--- src/rtl/speles_kontrolieris.sv ---
// Guessing-game controller: LFSR target, external equality comparator, score/round bookkeeping.
// Latency: guess_valid at cycle N -> hit/miss at N+2; no backpressure, ignored pulses are simply dropped.
// Optional per-guess timeout is compiled in with SPELE_TIMEOUT_EN.
module speles_kontrolieris #(
    parameter int ROUNDS      = 8,
    parameter int ROUND_TICKS = 16
) (
    input  logic       clk,
    input  logic       rst,
    input  logic       start,
    input  logic [0:3] guess,
    input  logic       guess_valid,
    output logic [0:3] cmp_num_1,
    output logic [0:3] cmp_num_2,
    input  logic       cmp_match,
    output logic [0:3] score,
    output logic [0:3] round_no,
    output logic       hit,
    output logic       miss,
    output logic       busy,
    output logic       game_over
);

    if (ROUNDS < 1 || ROUNDS > 15 || ROUND_TICKS < 2 || ROUND_TICKS > 255) begin : g_bad_param
        $error("speles_kontrolieris: ROUNDS or ROUND_TICKS out of range");
    end

    typedef enum logic [2:0] {
        IDLE,
        NEW_ROUND,
        WAIT_GUESS,
        COMPARE,
        RESULT,
        DONE
    } state_t;

    localparam logic [0:3] ROUNDS_L  = 4'(ROUNDS);
    localparam logic [0:3] LFSR_SEED = 4'b1001;

    state_t     state_q, state_d;
    logic [0:3] lfsr_q, lfsr_d;
    logic [0:3] target_q, target_d;
    logic [0:3] guess_q, guess_d;
    logic       flag_q, flag_d;
    logic [0:3] score_q, score_d;
    logic [0:3] round_q, round_d;
`ifdef SPELE_TIMEOUT_EN
    localparam logic [7:0] TICK_LAST = 8'(ROUND_TICKS - 1);
    logic [7:0] tick_q, tick_d;
`endif

    always_ff @(posedge clk) begin
        if (rst) begin
            state_q  <= IDLE;
            lfsr_q   <= LFSR_SEED;
            target_q <= '0;
            guess_q  <= '0;
            flag_q   <= 1'b0;
            score_q  <= '0;
            round_q  <= '0;
`ifdef SPELE_TIMEOUT_EN
            tick_q   <= '0;
`endif
        end else begin
            state_q  <= state_d;
            lfsr_q   <= lfsr_d;
            target_q <= target_d;
            guess_q  <= guess_d;
            flag_q   <= flag_d;
            score_q  <= score_d;
            round_q  <= round_d;
`ifdef SPELE_TIMEOUT_EN
            tick_q   <= tick_d;
`endif
        end
    end

    always_comb begin
        state_d  = state_q;
        // Fibonacci form of x^4+x^3+1; index 0 is the MSB on these [0:3] vectors.
        lfsr_d   = {lfsr_q[1:3], lfsr_q[0] ^ lfsr_q[1]};
        target_d = target_q;
        guess_d  = guess_q;
        flag_d   = flag_q;
        score_d  = score_q;
        round_d  = round_q;
`ifdef SPELE_TIMEOUT_EN
        tick_d   = tick_q;
`endif
        hit      = 1'b0;
        miss     = 1'b0;

        case (state_q)
            IDLE, DONE: begin
                if (start) begin
                    score_d = '0;
                    round_d = '0;
                    state_d = NEW_ROUND;
                end
            end
            NEW_ROUND: begin
                target_d = lfsr_q;
`ifdef SPELE_TIMEOUT_EN
                tick_d   = '0;
`endif
                state_d  = WAIT_GUESS;
            end
            WAIT_GUESS: begin
                // A guess arriving in the expiry cycle still wins over the timeout.
                if (guess_valid) begin
                    guess_d = guess;
                    state_d = COMPARE;
                end
`ifdef SPELE_TIMEOUT_EN
                else if (tick_q == TICK_LAST) begin
                    flag_d  = 1'b0;
                    state_d = RESULT;
                end else begin
                    tick_d = tick_q + 8'd1;
                end
`endif
            end
            COMPARE: begin
                flag_d  = cmp_match;
                state_d = RESULT;
            end
            RESULT: begin
                hit     = flag_q;
                miss    = !flag_q;
                if (flag_q) begin
                    score_d = score_q + 4'd1;
                end
                round_d = round_q + 4'd1;
                state_d = (round_d == ROUNDS_L) ? DONE : NEW_ROUND;
            end
            default: state_d = IDLE;
        endcase
    end

    assign cmp_num_1 = target_q;
    assign cmp_num_2 = guess_q;
    assign score     = score_q;
    assign round_no  = round_q;
    assign busy      = (state_q != IDLE) && (state_q != DONE);
    assign game_over = (state_q == DONE);

endmodule

--- config.mk ---
export PLATFORM = asap7
export DESIGN_NAME = speles_kontrolieris
export DESIGN_NICKNAME = d
export VERILOG_FILES = /design/src/rtl/speles_kontrolieris.sv
export SDC_FILE = /design/constraint.sdc
export NUM_CORES = 1
export LEC_CHECK = 0
export ABC_AREA = 1
export BUFFER_PORTS_ARGS = -buffer_cell BUFx2_ASAP7_75t_R
export CAP_MARGIN = 15
export CELL_PAD_IN_SITES_DETAIL_PLACEMENT = 1
export CELL_PAD_IN_SITES_GLOBAL_PLACEMENT = 2
export CORE_ASPECT_RATIO = 0.8
export CORE_MARGIN = 1
export CORE_UTILIZATION = 32
export CORNER = BC
export DETAILED_ROUTE_END_ITERATION = 6
export GPL_ROUTABILITY_DRIVEN = 1
export PLACE_DENSITY_LB_ADDON = 0.1
export SYNTH_ARGS = -nofsm -noshare
export SYNTH_HDL_FRONTEND = slang
export SYNTH_SLANG_ARGS = --single-unit
--- constraint.sdc ---
# times in ps, capacitances in fF
create_clock -name clk -period 210 [get_ports clk]
set_clock_uncertainty 10 [all_clocks]
set_input_delay 10.5 -clock clk [delete_from_list [all_inputs] [get_ports clk]]
set_output_delay 10.5 -clock clk [all_outputs]
set_load 2 [all_outputs]
# Word-level counts from Yosys, hierarchy flattened

Cells that the tools add are included.

Bits in registers: 24
Output and inout bits: 20
Word-level logic and storage cells: 40

Add/subtract/negate cells: 2
Equal/unequal tests: 10
Muxes and demuxes: 10
Bitwise operators: 1
Reductions and logical operators: 10

Operator list:

| kind                | number |
|---|---|
| $pmux 4 s2          | 2 |
| $pmux 3 s5          | 1 |
| $mux 3              | 3 |
| $add 4x1->4 const B | 2 |
| $mux 4              | 2 |
| $eq 3x2->1 const B  | 2 |
| $eq 3x3->1 const B  | 2 |
| $ne 2x2->1 const B  | 3 |
| $reduce_and 2->1    | 3 |
| $eq 4x4->1 const B  | 1 |
| $eq 3x1->1 const B  | 1 |
| $logic_not 3->1     | 1 |
| $ne 3x3->1 const B  | 1 |
| $reduce_and 3->1    | 1 |
| $reduce_bool 3->1   | 1 |
| $mux 1              | 2 |
| $reduce_bool 2->1   | 1 |
| $reduce_or 2->1     | 1 |
| $logic_and 1x1->1   | 1 |
| $logic_not 1->1     | 1 |
| $xor 1x1->1         | 1 |

# Logic depth before layout (Yosys ltp)

Gate-level depths: netlist of the first run.

Depth after elaboration: 4
Mapped depth: 7
Gate-level depth less buffers: 6

# Least setup slack after synthesis of the first run

OpenSTA, ideal clock, no wires.

Path type: reg2reg
From: reg state_q[0]
To: reg round_q, in the netlist round_no[1]
Library setup time: 15.2 ps
Arrival time: 145.6 ps
Slack: 39.2 ps
Cell stages (with the launch flop): 6
Path buffers: 0
Cells stage by stage: DFFHQNx1 -> INVx2 -> AOI21x1 -> NOR2x1 -> AOI21x1 -> OA21x2

Cells in the longest elaborated chain, start to end: 4

RTL lines:

| element                                                          | RTL line | RTL |
|---|---|---|
| start, declared                                                  | 40       | `state_t state_q, state_d;` |
| start signal, assigned                                           | 65       | `state_q <= state_d;` |
| $eq 3x3->1 or $logic_not 3->1 (tied branches)                    | 93       | `case (state_q)` |
| $reduce_or 2->1                                                  | 93       |  |
| $ne 2x2->1 (no source line) or $reduce_bool 2->1 (tied branches) | n/a      |  |
| $reduce_and 2->1 (no source line)                                | n/a      |  |
| end signal, assigned                                             | 71       | `round_q <= round_d;` |
| end, declared                                                    | 46       | `logic [0:3] round_q, round_d;` |

Several ways; a longest one is shown, not always the timed one.
A chain may end at the register's enable or synchronous reset.

# Worst setup path in the final report of the first run

From: reg state_q[1]
To: out hit

Cells in the longest elaborated chain, start to end: 2

RTL lines:

| element       | RTL line | RTL |
|---|---|---|
| $eq 3x3->1    | 93       |  |
| $mux 1        | 93       |  |
| end, declared | 18       | `output logic hit,` |

No other way between the ends.

==> run_results.csv, run 1 <==
group,metric,value,unit
run_status,outcome,"complete, no violations",
cts,cts_inserted_buffers,3,
timing,final_period_minus_worst_setup_slack,199.0,ps
critical_path,timing.setup.critical_path_class,"reg -> out",
timing,fmax,5.025,GHz
critical_path,worst_setup_path_startpoint,"state_q[1]",
floorplan,placementRows,23,
worst_hold_path,hold_path_class,"in -> reg",
critical_path,cp.arrival,179,ps
route,vias_per_cell,5.283,
critical_path,ff2ff_path_depth,6,
timing,finalSetupTns,0,ps
route,routed_wl,326,µm
finish,fill_cells,349,
logic_synthesis,synth.avg_cell_area,0.1268,µm²
pwr,power_density,29410,mW/mm²
placed_design,globalplace.congestion,0.5087,
critical_path,cp_max_fo,7,
logic_synthesis,ys_types,20,
cts,clkSinkCount,24,
logic_synthesis,synth_net_count,143,
floorplan,die_h,8.516,µm
grt,gr-total-overflow,0,
timing,hold_slack,5.592,ps
finish,drive_gt1_share,44.02,%
timing,setup_ws,10.98,ps
pwr,total_leakage_power,13.16,nW
cts,tritoncts,"built",
placed_design,dp_hpwl,257.5,µm
timing,slew_headroom,80.85,%
logic_synthesis,synthDominantAreaCellType,"DFFHQNx1_ASAP7_75t_R",
floorplan,placeableCoreArea,50.30,µm²
placed_design,port-buffer-count,28,
critical_path,r2r_end,"cmp_num_2[1]",
finish,area_growth_syn_to_layout,28.92,%
grt,first_pass_grt_wire_length,551,µm
finish,layout.core_utilization,43.54,%
logic_synthesis,yosys_register_bits,24,
critical_path,start_kind,"flip-flop",
floorplan,design.die.area,86.39,µm²
critical_path,timing.critical_path.to,"hit",
cts,clk-insertion-delay-late,38,ps
floorplan,io_pins,29,
cts,cts.reportedPaths.clkPinSlew,31,ps
floorplan,initial_utilization,33.77,%
logic_synthesis,synth-warning-count,1,
route,detail_route.drc_violations,0,
cts,root_buffer,"BUFx2_ASAP7_75t_R",
floorplan,die_boundary_width,10.15,µm
cts,cts_buffer_depth,2,
logic_synthesis,synthDominantCellAreaShare,41.20,%
finish,finish.net_count,194,
placed_design,dp_slack,23.39,ps
timing,timing.final.hold_violations,0,
route,avgRoutedWirePerCell,1.417,µm
logic_synthesis,postSynthCellCount,134,
timing,rsz0062_at_grt,"false",
critical_path,worst_r2r_startpoint,"state_q[2]",
job,cap_violations,0,
grt,first_global_vias,1260,
timing,count_of_final_setup_violators,0,
critical_path,critical_path.endpoint_type,"output pin",
grt,total_routing_resource_utilization_after_global_routing,5.095,%
pwr,peakVddDrop,0.006951,V
timing,slew_viol_final,0,
logic_synthesis,netlist_top_cells_area,"DFFHQNx1_ASAP7_75t_R, AOI21x1_ASAP7_75t_R, NAND2x1_ASAP7_75t_R",
timing,post-route-period-util,94.77,%
grt,grt_start_max_net_pins,15,
route,detailedRoute.firstIterationViolations,10,
placed_design,standard_cell_area_after_detailed_placement,20.25,µm²
finish,postLayoutCellArea,21.90,µm²
cts,cts-htree-levels,1,
finish,total_inserted_antenna_cells,0,
worst_hold_path,worst_hold_path_depth,5,
timing,tightestPinTransition,61.27,ps
logic_synthesis,synth_area,16.99,µm²
route,drt_pre_antenna_iters,3,
critical_path,worst-endpoint-required,190,ps
critical_path,r2r_slack,22,ps
logic_synthesis,seq_area_frac_synth,41.20,%
route,vias,1215,
route,route.antenna.remaining_nets,0,
==> cells in the final DEF (no fill, tap or decap), types with 4 or more instances in the layout <==
cell                  count
BUFx3_ASAP7_75t_R         4
OA211x2_ASAP7_75t_R       5
INVx1_ASAP7_75t_R        23
DFFHQNx1_ASAP7_75t_R     21
OAI21x1_ASAP7_75t_R      10
AOI21x1_ASAP7_75t_R      14
AND2x2_ASAP7_75t_R        5
NAND2x1_ASAP7_75t_R      15
NOR2x1_ASAP7_75t_R       12
OA21x2_ASAP7_75t_R        7
BUFx2_ASAP7_75t_R        49
==> sequential cells by signal (all words and copies together), names as in the netlist <==
signal	cells
flag_q	1
cmp_num_1	4
lfsr_q	4
round_no	4
state_q	3
score	4
cmp_num_2	4
==> cell families (layout without fill, tap and decap cells) <==
family	after synthesis	count (layout)	synth area share, %
and+or+nand+nor	41	41	22.75
AOI/OAI and AO/OA	38	38	25.15
DFF	24	24	41.20
xor gates and xnor gates	1	1	0.9442
buffers and inverters	30	80	9.957
==> final cells by class <==
cell class / instances / area, µm² / area share (%)
flip-flops and latches: 24 / 7.042 / 32.16
clock buffers: 3 / 0.2187 / 0.9987
repair buffers: 50 / 3.703 / 16.91
multi-input cells: 80 / 8.296 / 37.88
inverters: 26 / 1.225 / 5.593
clock inverters: 1 / 0.07290 / 0.3329
well taps: 46 / 1.341 / 6.125
==> where the power goes <==
group	total, mW	internal [mW]	switching, mW
Combinational	0.289	0.123	0.166
Sequential	0.276	0.234	0.0418
Clock	0.0789	0.0225	0.0565
==> per-layer routing <==
layer	GRT usage, %	wire length, µm
M5	1.403	13
M7	0	0
M6	0	0
M3	9.631	144
M4	2.120	23
M2	11.68	145
==> critical path, stage by stage (launching register included) <==
cell                  delay, ps
DFFHQNx2_ASAP7_75t_R         62
NAND2x2_ASAP7_75t_R          15
NOR2x2_ASAP7_75t_R           14
NAND2x1_ASAP7_75t_R          20
INVx2_ASAP7_75t_R            12
BUFx2_ASAP7_75t_R            18
==> timing repair <==
item	CTS	global route
endpoints found under the hold margin	13	0
endpoints found under the setup margin	0	1
gates resized for setup	0	3
setup buffers	0	0
hold buffers	18	0
==> worst min-delay path by stage <==
stage                  start      endpoint  slack [ps]
detailed placement  guess[3]  cmp_num_2[3]          17
CTS                      rst      score[3]           5
global route             rst      score[3]           6
floorplan           guess[1]  cmp_num_2[1]           3
global placement    guess[2]  cmp_num_2[2]          16
finish                   rst      score[3]           6
==> Yosys cell counts <==
cell,number
OR4x1_ASAP7_75t_R,2
NOR2x1_ASAP7_75t_R,12
NOR3x1_ASAP7_75t_R,1
INVx5_ASAP7_75t_R,1
AND2x2_ASAP7_75t_R,5
BUFx6f_ASAP7_75t_R,2
AOI21x1_ASAP7_75t_R,14
INVx2_ASAP7_75t_R,2
INVx1_ASAP7_75t_R,23
BUFx3_ASAP7_75t_R,2
XNOR2x2_ASAP7_75t_R,1
NAND2x2_ASAP7_75t_R,1
AND3x1_ASAP7_75t_R,3
NOR2x2_ASAP7_75t_R,2
AO21x1_ASAP7_75t_R,2
OA211x2_ASAP7_75t_R,5
DFFHQNx1_ASAP7_75t_R,24
OAI21x1_ASAP7_75t_R,10
OA21x2_ASAP7_75t_R,7
NAND2x1_ASAP7_75t_R,15
==> through the flow <==
stage,instances,total power [mW]
after floorplan,134,0.5106
after global placement,208,0.5613
after detailed placement,208,0.5649
after CTS,230,0.6497
after global routing,230,0.6694
final,230,0.6442
Power figures use the tool's default switching activity.
==> run 2, diff against run 1 <==
- CORE_UTILIZATION: 32 -> 31
- clock period: 210 -> 160 ps (I/O delays scaled with it)
==> run 2 against run 1 <==
Net effect: the run now ends with negative setup slack unresolved; global-route usage down 0.15 points; via count rose by 8.9%; critical path depth increased by 1; wire length is 6.1% higher; sequential share of layout area shrank 3.8 points; clock power rose by 32%; combinational power up 110%; count of clock-buffer cells in the layout is the same; sequential cell count unchanged; die area is 2.5% higher; critical endpoint is now busy; largest cell class unchanged; largest power group unchanged.
==> run_results.csv, run 2 (synthesis gave the netlist of run 1 again) <==
group,metric,value,unit
placed_design,dp_hpwl,250,µm
route,routed_wl,346,µm
critical_path,worst-endpoint-required,142,ps
placed_design,standard_cell_area_after_detailed_placement,21.43,µm²
route,vias_per_cell,5.229,
route,dr_wl_m3,174,µm
placed_design,globalplace.congestion,0.4927,
cts,clk-insertion-delay-late,37,ps
critical_path,top_cell_family_by_delay_on_the_critical_path,"flip-flops",
grt,total_routing_resource_utilization_after_global_routing,4.946,%
pwr,total_leakage_power,16.66,nW
critical_path,ff2ff_path_depth,8,
cts,cts_inserted_buffers,3,
route,m2_length,142,µm
timing,count_of_final_setup_violators,18,
timing,hold_slack,5.637,ps
finish,area_growth_syn_to_layout,45.49,%
timing,tightestPinTransition,40.92,ps
run_status,failing_checks,"negative setup slack",
cts,cts_buffer_depth,2,
grt,first_pass_grt_wire_length,560,µm
pwr,peakVddDrop,0.007579,V
finish,highest_count_cells_in_the_layout_ignoring_fill_and_taps,"BUFx2_ASAP7_75t_R, DFFHQNx1_ASAP7_75t_R, BUFx3_ASAP7_75t_R",
timing,setup_ws,-25.26,ps
floorplan,die_boundary_width,10.28,µm
timing,slew_viol_final,0,
cts,cts.reportedPaths.clkPinSlew,33,ps
worst_hold_path,hold_path_class,"in -> reg",
route,avgRoutedWirePerCell,1.368,µm
cts,cts-htree-levels,1,
route,route.top_layer_used,"M5",
timing,slew_headroom,87.21,%
placed_design,dp_slack,-4.714,ps
critical_path,r2r_end,"cmp_num_2[3]",
critical_path,slowest_delay,55,ps
timing,fmax,5.398,GHz
pwr,report.power.total,1.051,mW
timing,timing.final.hold_violations,0,
critical_path,cpMaxStageDelayCell,"DFFHQNx2_ASAP7_75t_R",
critical_path,path_cells,"INVx2 > AOI21x1 > NOR2x1 > BUFx3 > INVx2 > BUFx3",
finish,layout.cells.non_filler,253,
run_status,outcome,"complete, but fails checks",
finish,fill_cells,370,
timing,final_period_minus_worst_setup_slack,185.3,ps
grt,grt_start_max_net_pins,17,
finish,total_inserted_antenna_cells,0,
pwr,p_sw_share,38.79,%
critical_path,critical_path.endpoint_type,"output pin",
critical_path,start_kind,"flip-flop",
timing,post-route-period-util,115.8,%
timing,finalSetupTns,-264.7,ps
grt,first_global_vias,1297,
cts,clkSinkCount,24,
pwr,power_density,42510,mW/mm²
critical_path,crit_cells,6,
route,vias,1323,
placed_design,port-buffer-count,28,
floorplan,io_pins,29,
critical_path,cp_max_fo,4,
job,cap_violations,0,
route,m4_length,13,µm
pwr,p_int,0.6431,mW
critical_path,worst_r2r_startpoint,"state_q[0]",
critical_path,crit_buf_inv,4,
finish,postLayoutCellArea,24.71,µm²
floorplan,placeableCoreArea,53.19,µm²
route,detailedRoute.firstIterationViolations,6,
critical_path,cp.arrival,167,ps
route,route.antenna.remaining_nets,0,
pwr,seq_power_share,31.8,%
critical_path,r2r_slack,-17,ps
floorplan,placementRows,24,
floorplan,die_h,8.620,µm
route,drt_pre_antenna_iters,3,
finish,final_common_cell,"BUFx2_ASAP7_75t_R",
finish,finish.net_count,215,
pwr,clock_power_share,9.9,%
critical_path,worst_setup_path_startpoint,"state_q[0]",
finish,layout.core_utilization,46.46,%
critical_path,timing.setup.critical_path_class,"reg -> out",
timing,rsz0062_at_grt,"true",
cts,tritoncts,"built",
route,detail_route.drc_violations,0,
placed_design,place_inst,220,
floorplan,initial_utilization,31.94,%
pwr,pwr-share-comb,58.3,%
pwr,net_load_switching_power,0.4076,mW
grt,gr-total-overflow,0,
finish,drive_gt1_share,52.68,%
floorplan,design.die.area,88.57,µm²
critical_path,timing.critical_path.to,"busy",
cts,root_buffer,"BUFx2_ASAP7_75t_R",
[run 2: power by group through the flow]
stage | Combinational [mW] | Sequential, mW | Clock, mW
finish | 0.612 | 0.334 | 0.104
global route | 0.638 | 0.337 | 0.113
CTS | 0.562 | 0.334 | 0.107
detailed placement | 0.478 | 0.346 | 0
global placement | 0.474 | 0.346 | 0
floorplan | 0.326 | 0.346 | 0
[run 2: tightest hold or removal path: stages]
cell	delay, ps
BUFx2_ASAP7_75t_R	10
BUFx2_ASAP7_75t_R	12
BUFx2_ASAP7_75t_R	12
BUFx3_ASAP7_75t_R	17
AOI21x1_ASAP7_75t_R	7
[run 2: layer usage]
| metal | vias to the layer above | global-route usage (%) |
|---|---|---|
| M7 | - | 0 |
| M6 | 0 | 0 |
| M5 | 0 | 1.889 |
| M4 | 21 | 1.787 |
| M3 | 39 | 10.21 |
| M2 | 699 | 10.08 |
| M1 | 564 | - |
[run 2: layout make-up]
cell class                      instances  area (µm²)  area share (%)
Clock buffer                            3      0.2187          0.8850
Clock inverter                          1     0.07290          0.2950
Tap cell                               48       1.400           5.664
Inverter                               26       1.239           5.015
Timing Repair Buffer                   71       5.949           24.07
Sequential cell                        24       7.013           28.38
Multi-Input combinational cell         80       8.821           35.69
[run 2: how the worst min path moves through the flow]
stage | from | endpoint | cells after the start
2_1_floorplan | guess[1] | cmp_num_2[1] | 2
3_3_place_gp | guess[3] | cmp_num_2[3] | 3
3_5_place_dp | guess[1] | cmp_num_2[1] | 3
4_1_cts | guess_valid | cmp_num_2[2] | 5
5_1_grt | rst | score[2] | 5
6_report | rst | score[2] | 5
[run 2: what timing repair did]
action | in CTS | in global routing
gates resized for setup | 9 | 9
setup buffers | 6 | 5
endpoints found under the setup margin | 16 | 18
pin swaps | 9 | 6
endpoints found under the hold margin | 19 | 2
hold buffers | 17 | 1
==> run 3, diff against run 2 <==
- TNS_END_PERCENT: not set -> 20
==> run 3 against run 2 <==
Net effect: the flow still finishes with violations (negative setup slack); critical path depth increased by 1; worst hold slack better by 0.85 ps; cell count is 0.40% lower; register-to-register slack got worse by 2 ps; wire length up 0.29%; combinational power fell by 5.6%; critical path type unchanged; highest routed layer unchanged.
==> run_results.csv, run 3 (synthesis gave the netlist of run 1 again) <==
group,metric,value,unit
run_status,outcome,"complete, but fails checks",
run_status,failing_checks,"negative setup slack",
cts,cts-htree-levels,1,
floorplan,placementRows,24,
timing,slew_viol_final,0,
critical_path,worst_r2r_startpoint,"state_q[0]",
finish,drive_gt1_share,50.49,%
worst_hold_path,hold_path_class,"in -> reg",
critical_path,path_cells,"BUFx6f > BUFx6f > AOI21x1 > NOR2x1 > BUFx3 > INVx2 > BUFx3",
cts,clkSinkCount,24,
critical_path,start_kind,"flip-flop",
worst_hold_path,timing.hold.worst.start,"rst",
grt,first_pass_grt_wire_length,609,µm
timing,rsz0062_at_grt,"true",
critical_path,critical_path.endpoint_type,"output pin",
finish,final_common_cell,"BUFx2_ASAP7_75t_R",
timing,final_period_minus_worst_setup_slack,182.1,ps
critical_path,worst-endpoint-required,142,ps
finish,fill_cells,370,
grt,first_global_vias,1444,
route,route.antenna.remaining_nets,0,
route,vias_per_cell,5.230,
route,routed_wl,347,µm
cts,cts_buffer_depth,2,
critical_path,cp_max_fo,5,
cts,clk-insertion-delay-late,37,ps
route,detail_route.drc_violations,0,
critical_path,cp.arrival,164,ps
pwr,report.power.total,1.019,mW
floorplan,die_boundary_width,10.28,µm
route,avgRoutedWirePerCell,1.377,µm
timing,timing.final.hold_violations,0,
critical_path,top_cell_family_by_delay_on_the_critical_path,"buffers and inverters",
critical_path,crit_buf_inv,5,
placed_design,dp_hpwl,263.2,µm
critical_path,worst_setup_path_startpoint,"state_q[1]",
pwr,power_density,41680,mW/mm²
route,dr_wl_m3,169,µm
timing,tightestPinTransition,40.64,ps
placed_design,port-buffer-count,28,
critical_path,cpMaxStageDelayCell,"DFFHQNx1_ASAP7_75t_R",
timing,hold_slack,6.488,ps
timing,count_of_final_setup_violators,18,
finish,highest_count_cells_in_the_layout_ignoring_fill_and_taps,"BUFx2_ASAP7_75t_R, DFFHQNx1_ASAP7_75t_R, INVx1_ASAP7_75t_R",
job,cap_violations,0,
grt,grt_start_max_net_pins,15,
timing,slew_headroom,87.30,%
cts,root_buffer,"BUFx2_ASAP7_75t_R",
floorplan,design.die.area,88.57,µm²
grt,total_routing_resource_utilization_after_global_routing,5.272,%
placed_design,standard_cell_area_after_detailed_placement,21.49,µm²
cts,cts.reportedPaths.clkPinSlew,33,ps
route,vias,1318,
cts,cts_inserted_buffers,3,
finish,finish.net_count,214,
placed_design,globalplace.congestion,0.4971,
floorplan,die_h,8.620,µm
finish,area_growth_syn_to_layout,43.86,%
critical_path,timing.setup.critical_path_class,"reg -> out",
timing,post-route-period-util,113.8,%
route,drt_pre_antenna_iters,3,
pwr,total_leakage_power,16.27,nW
route,detailedRoute.firstIterationViolations,26,
timing,setup_ws,-22.06,ps
timing,fmax,5.493,GHz
grt,gr-total-overflow,0,
finish,postLayoutCellArea,24.44,µm²
floorplan,initial_utilization,31.94,%
pwr,peakVddDrop,0.009247,V
cts,tritoncts,"built",
finish,total_inserted_antenna_cells,0,
floorplan,io_pins,29,
critical_path,slowest_delay,42,ps
floorplan,placeableCoreArea,53.19,µm²
route,m4_length,15,µm
route,m2_length,144,µm
==> run 3: changes by cell type in the layout (fill, tap and decap cells not counted), sizes merged <==
cell,before,now
BUF,74,73
==> run 3: worst paths after layout <==
kind / endpoint / slack, ps / depth (start not counted)
setup / recovery: busy / -22 / 7
hold / removal: score[2] / 6 / 5
setup reg to reg: state_q[2] / -19 / 8
hold reg to reg: cmp_num_2[3] / 27 / 1
==> run 3: layout make-up <==
| class | count | area (µm²) | share of cell area (%) |
|---|---|---|---|
| inverter | 26 | 1.239 | 5.072 |
| multi-input combinational | 80 | 8.529 | 34.90 |
| timing repair buffer | 70 | 5.963 | 24.40 |
| sequential | 24 | 7.013 | 28.70 |
| tap | 48 | 1.400 | 5.728 |
| clock buffer | 3 | 0.2187 | 0.8950 |
| clock inverter | 1 | 0.07290 | 0.2983 |
==> run 3: power breakdown <==
group	switching, mW	internal, mW	leakage (nW)
clock	0.0753	0.0295	0.179
sequential	0.0311	0.305	3.92
combinational	0.284	0.294	12.2
==> run 3: stage by stage <==
stage | utilization [%] | setup slack (ps) | std cells | setup TNS (ps)
after floorplan | - | -5.106 | 134 | -28.63
after global placement | 40.41 | -2.061 | 220 | -14.74
after detailed placement | 40.41 | -4.465 | 220 | -47.13
after CTS | 45.94 | -22.28 | 252 | -240.9
after global routing | 45.94 | -28.37 | 252 | -343.2
final | 45.94 | -22.06 | 252 | -246.9
==> run 3: tightest hold or removal path, delay by kind of cell <==
| family | cells | cell delay [ps] |
|---|---|---|
| buffers and inverters | 4 | 51 |
| AO/OA/AOI/OAI | 1 | 7 |
==> run 3: metal layers <==
metal  share of wire [%]  global-route usage [%]  up-vias
M4                   4.3                   2.099       20
M7                     0                       0        -
M6                     0                       0        0
M2                    41                   11.01      696
M3                    49                   10.56       40
M5                   4.9                   1.936        0
M1                     -                       -      562
==> run 3: what timing repair did <==
| action | in CTS | in global routing |
|---|---|---|
| cloned | 0 | 0 |
| setup buffers | 10 | 0 |
| hold buffers | 18 | 0 |
| setup endpoints to repair | 18 | 18 |
| hold endpoints to repair | 19 | 0 |
| pin swaps | 7 | 5 |
| gates resized for setup | 11 | 0 |
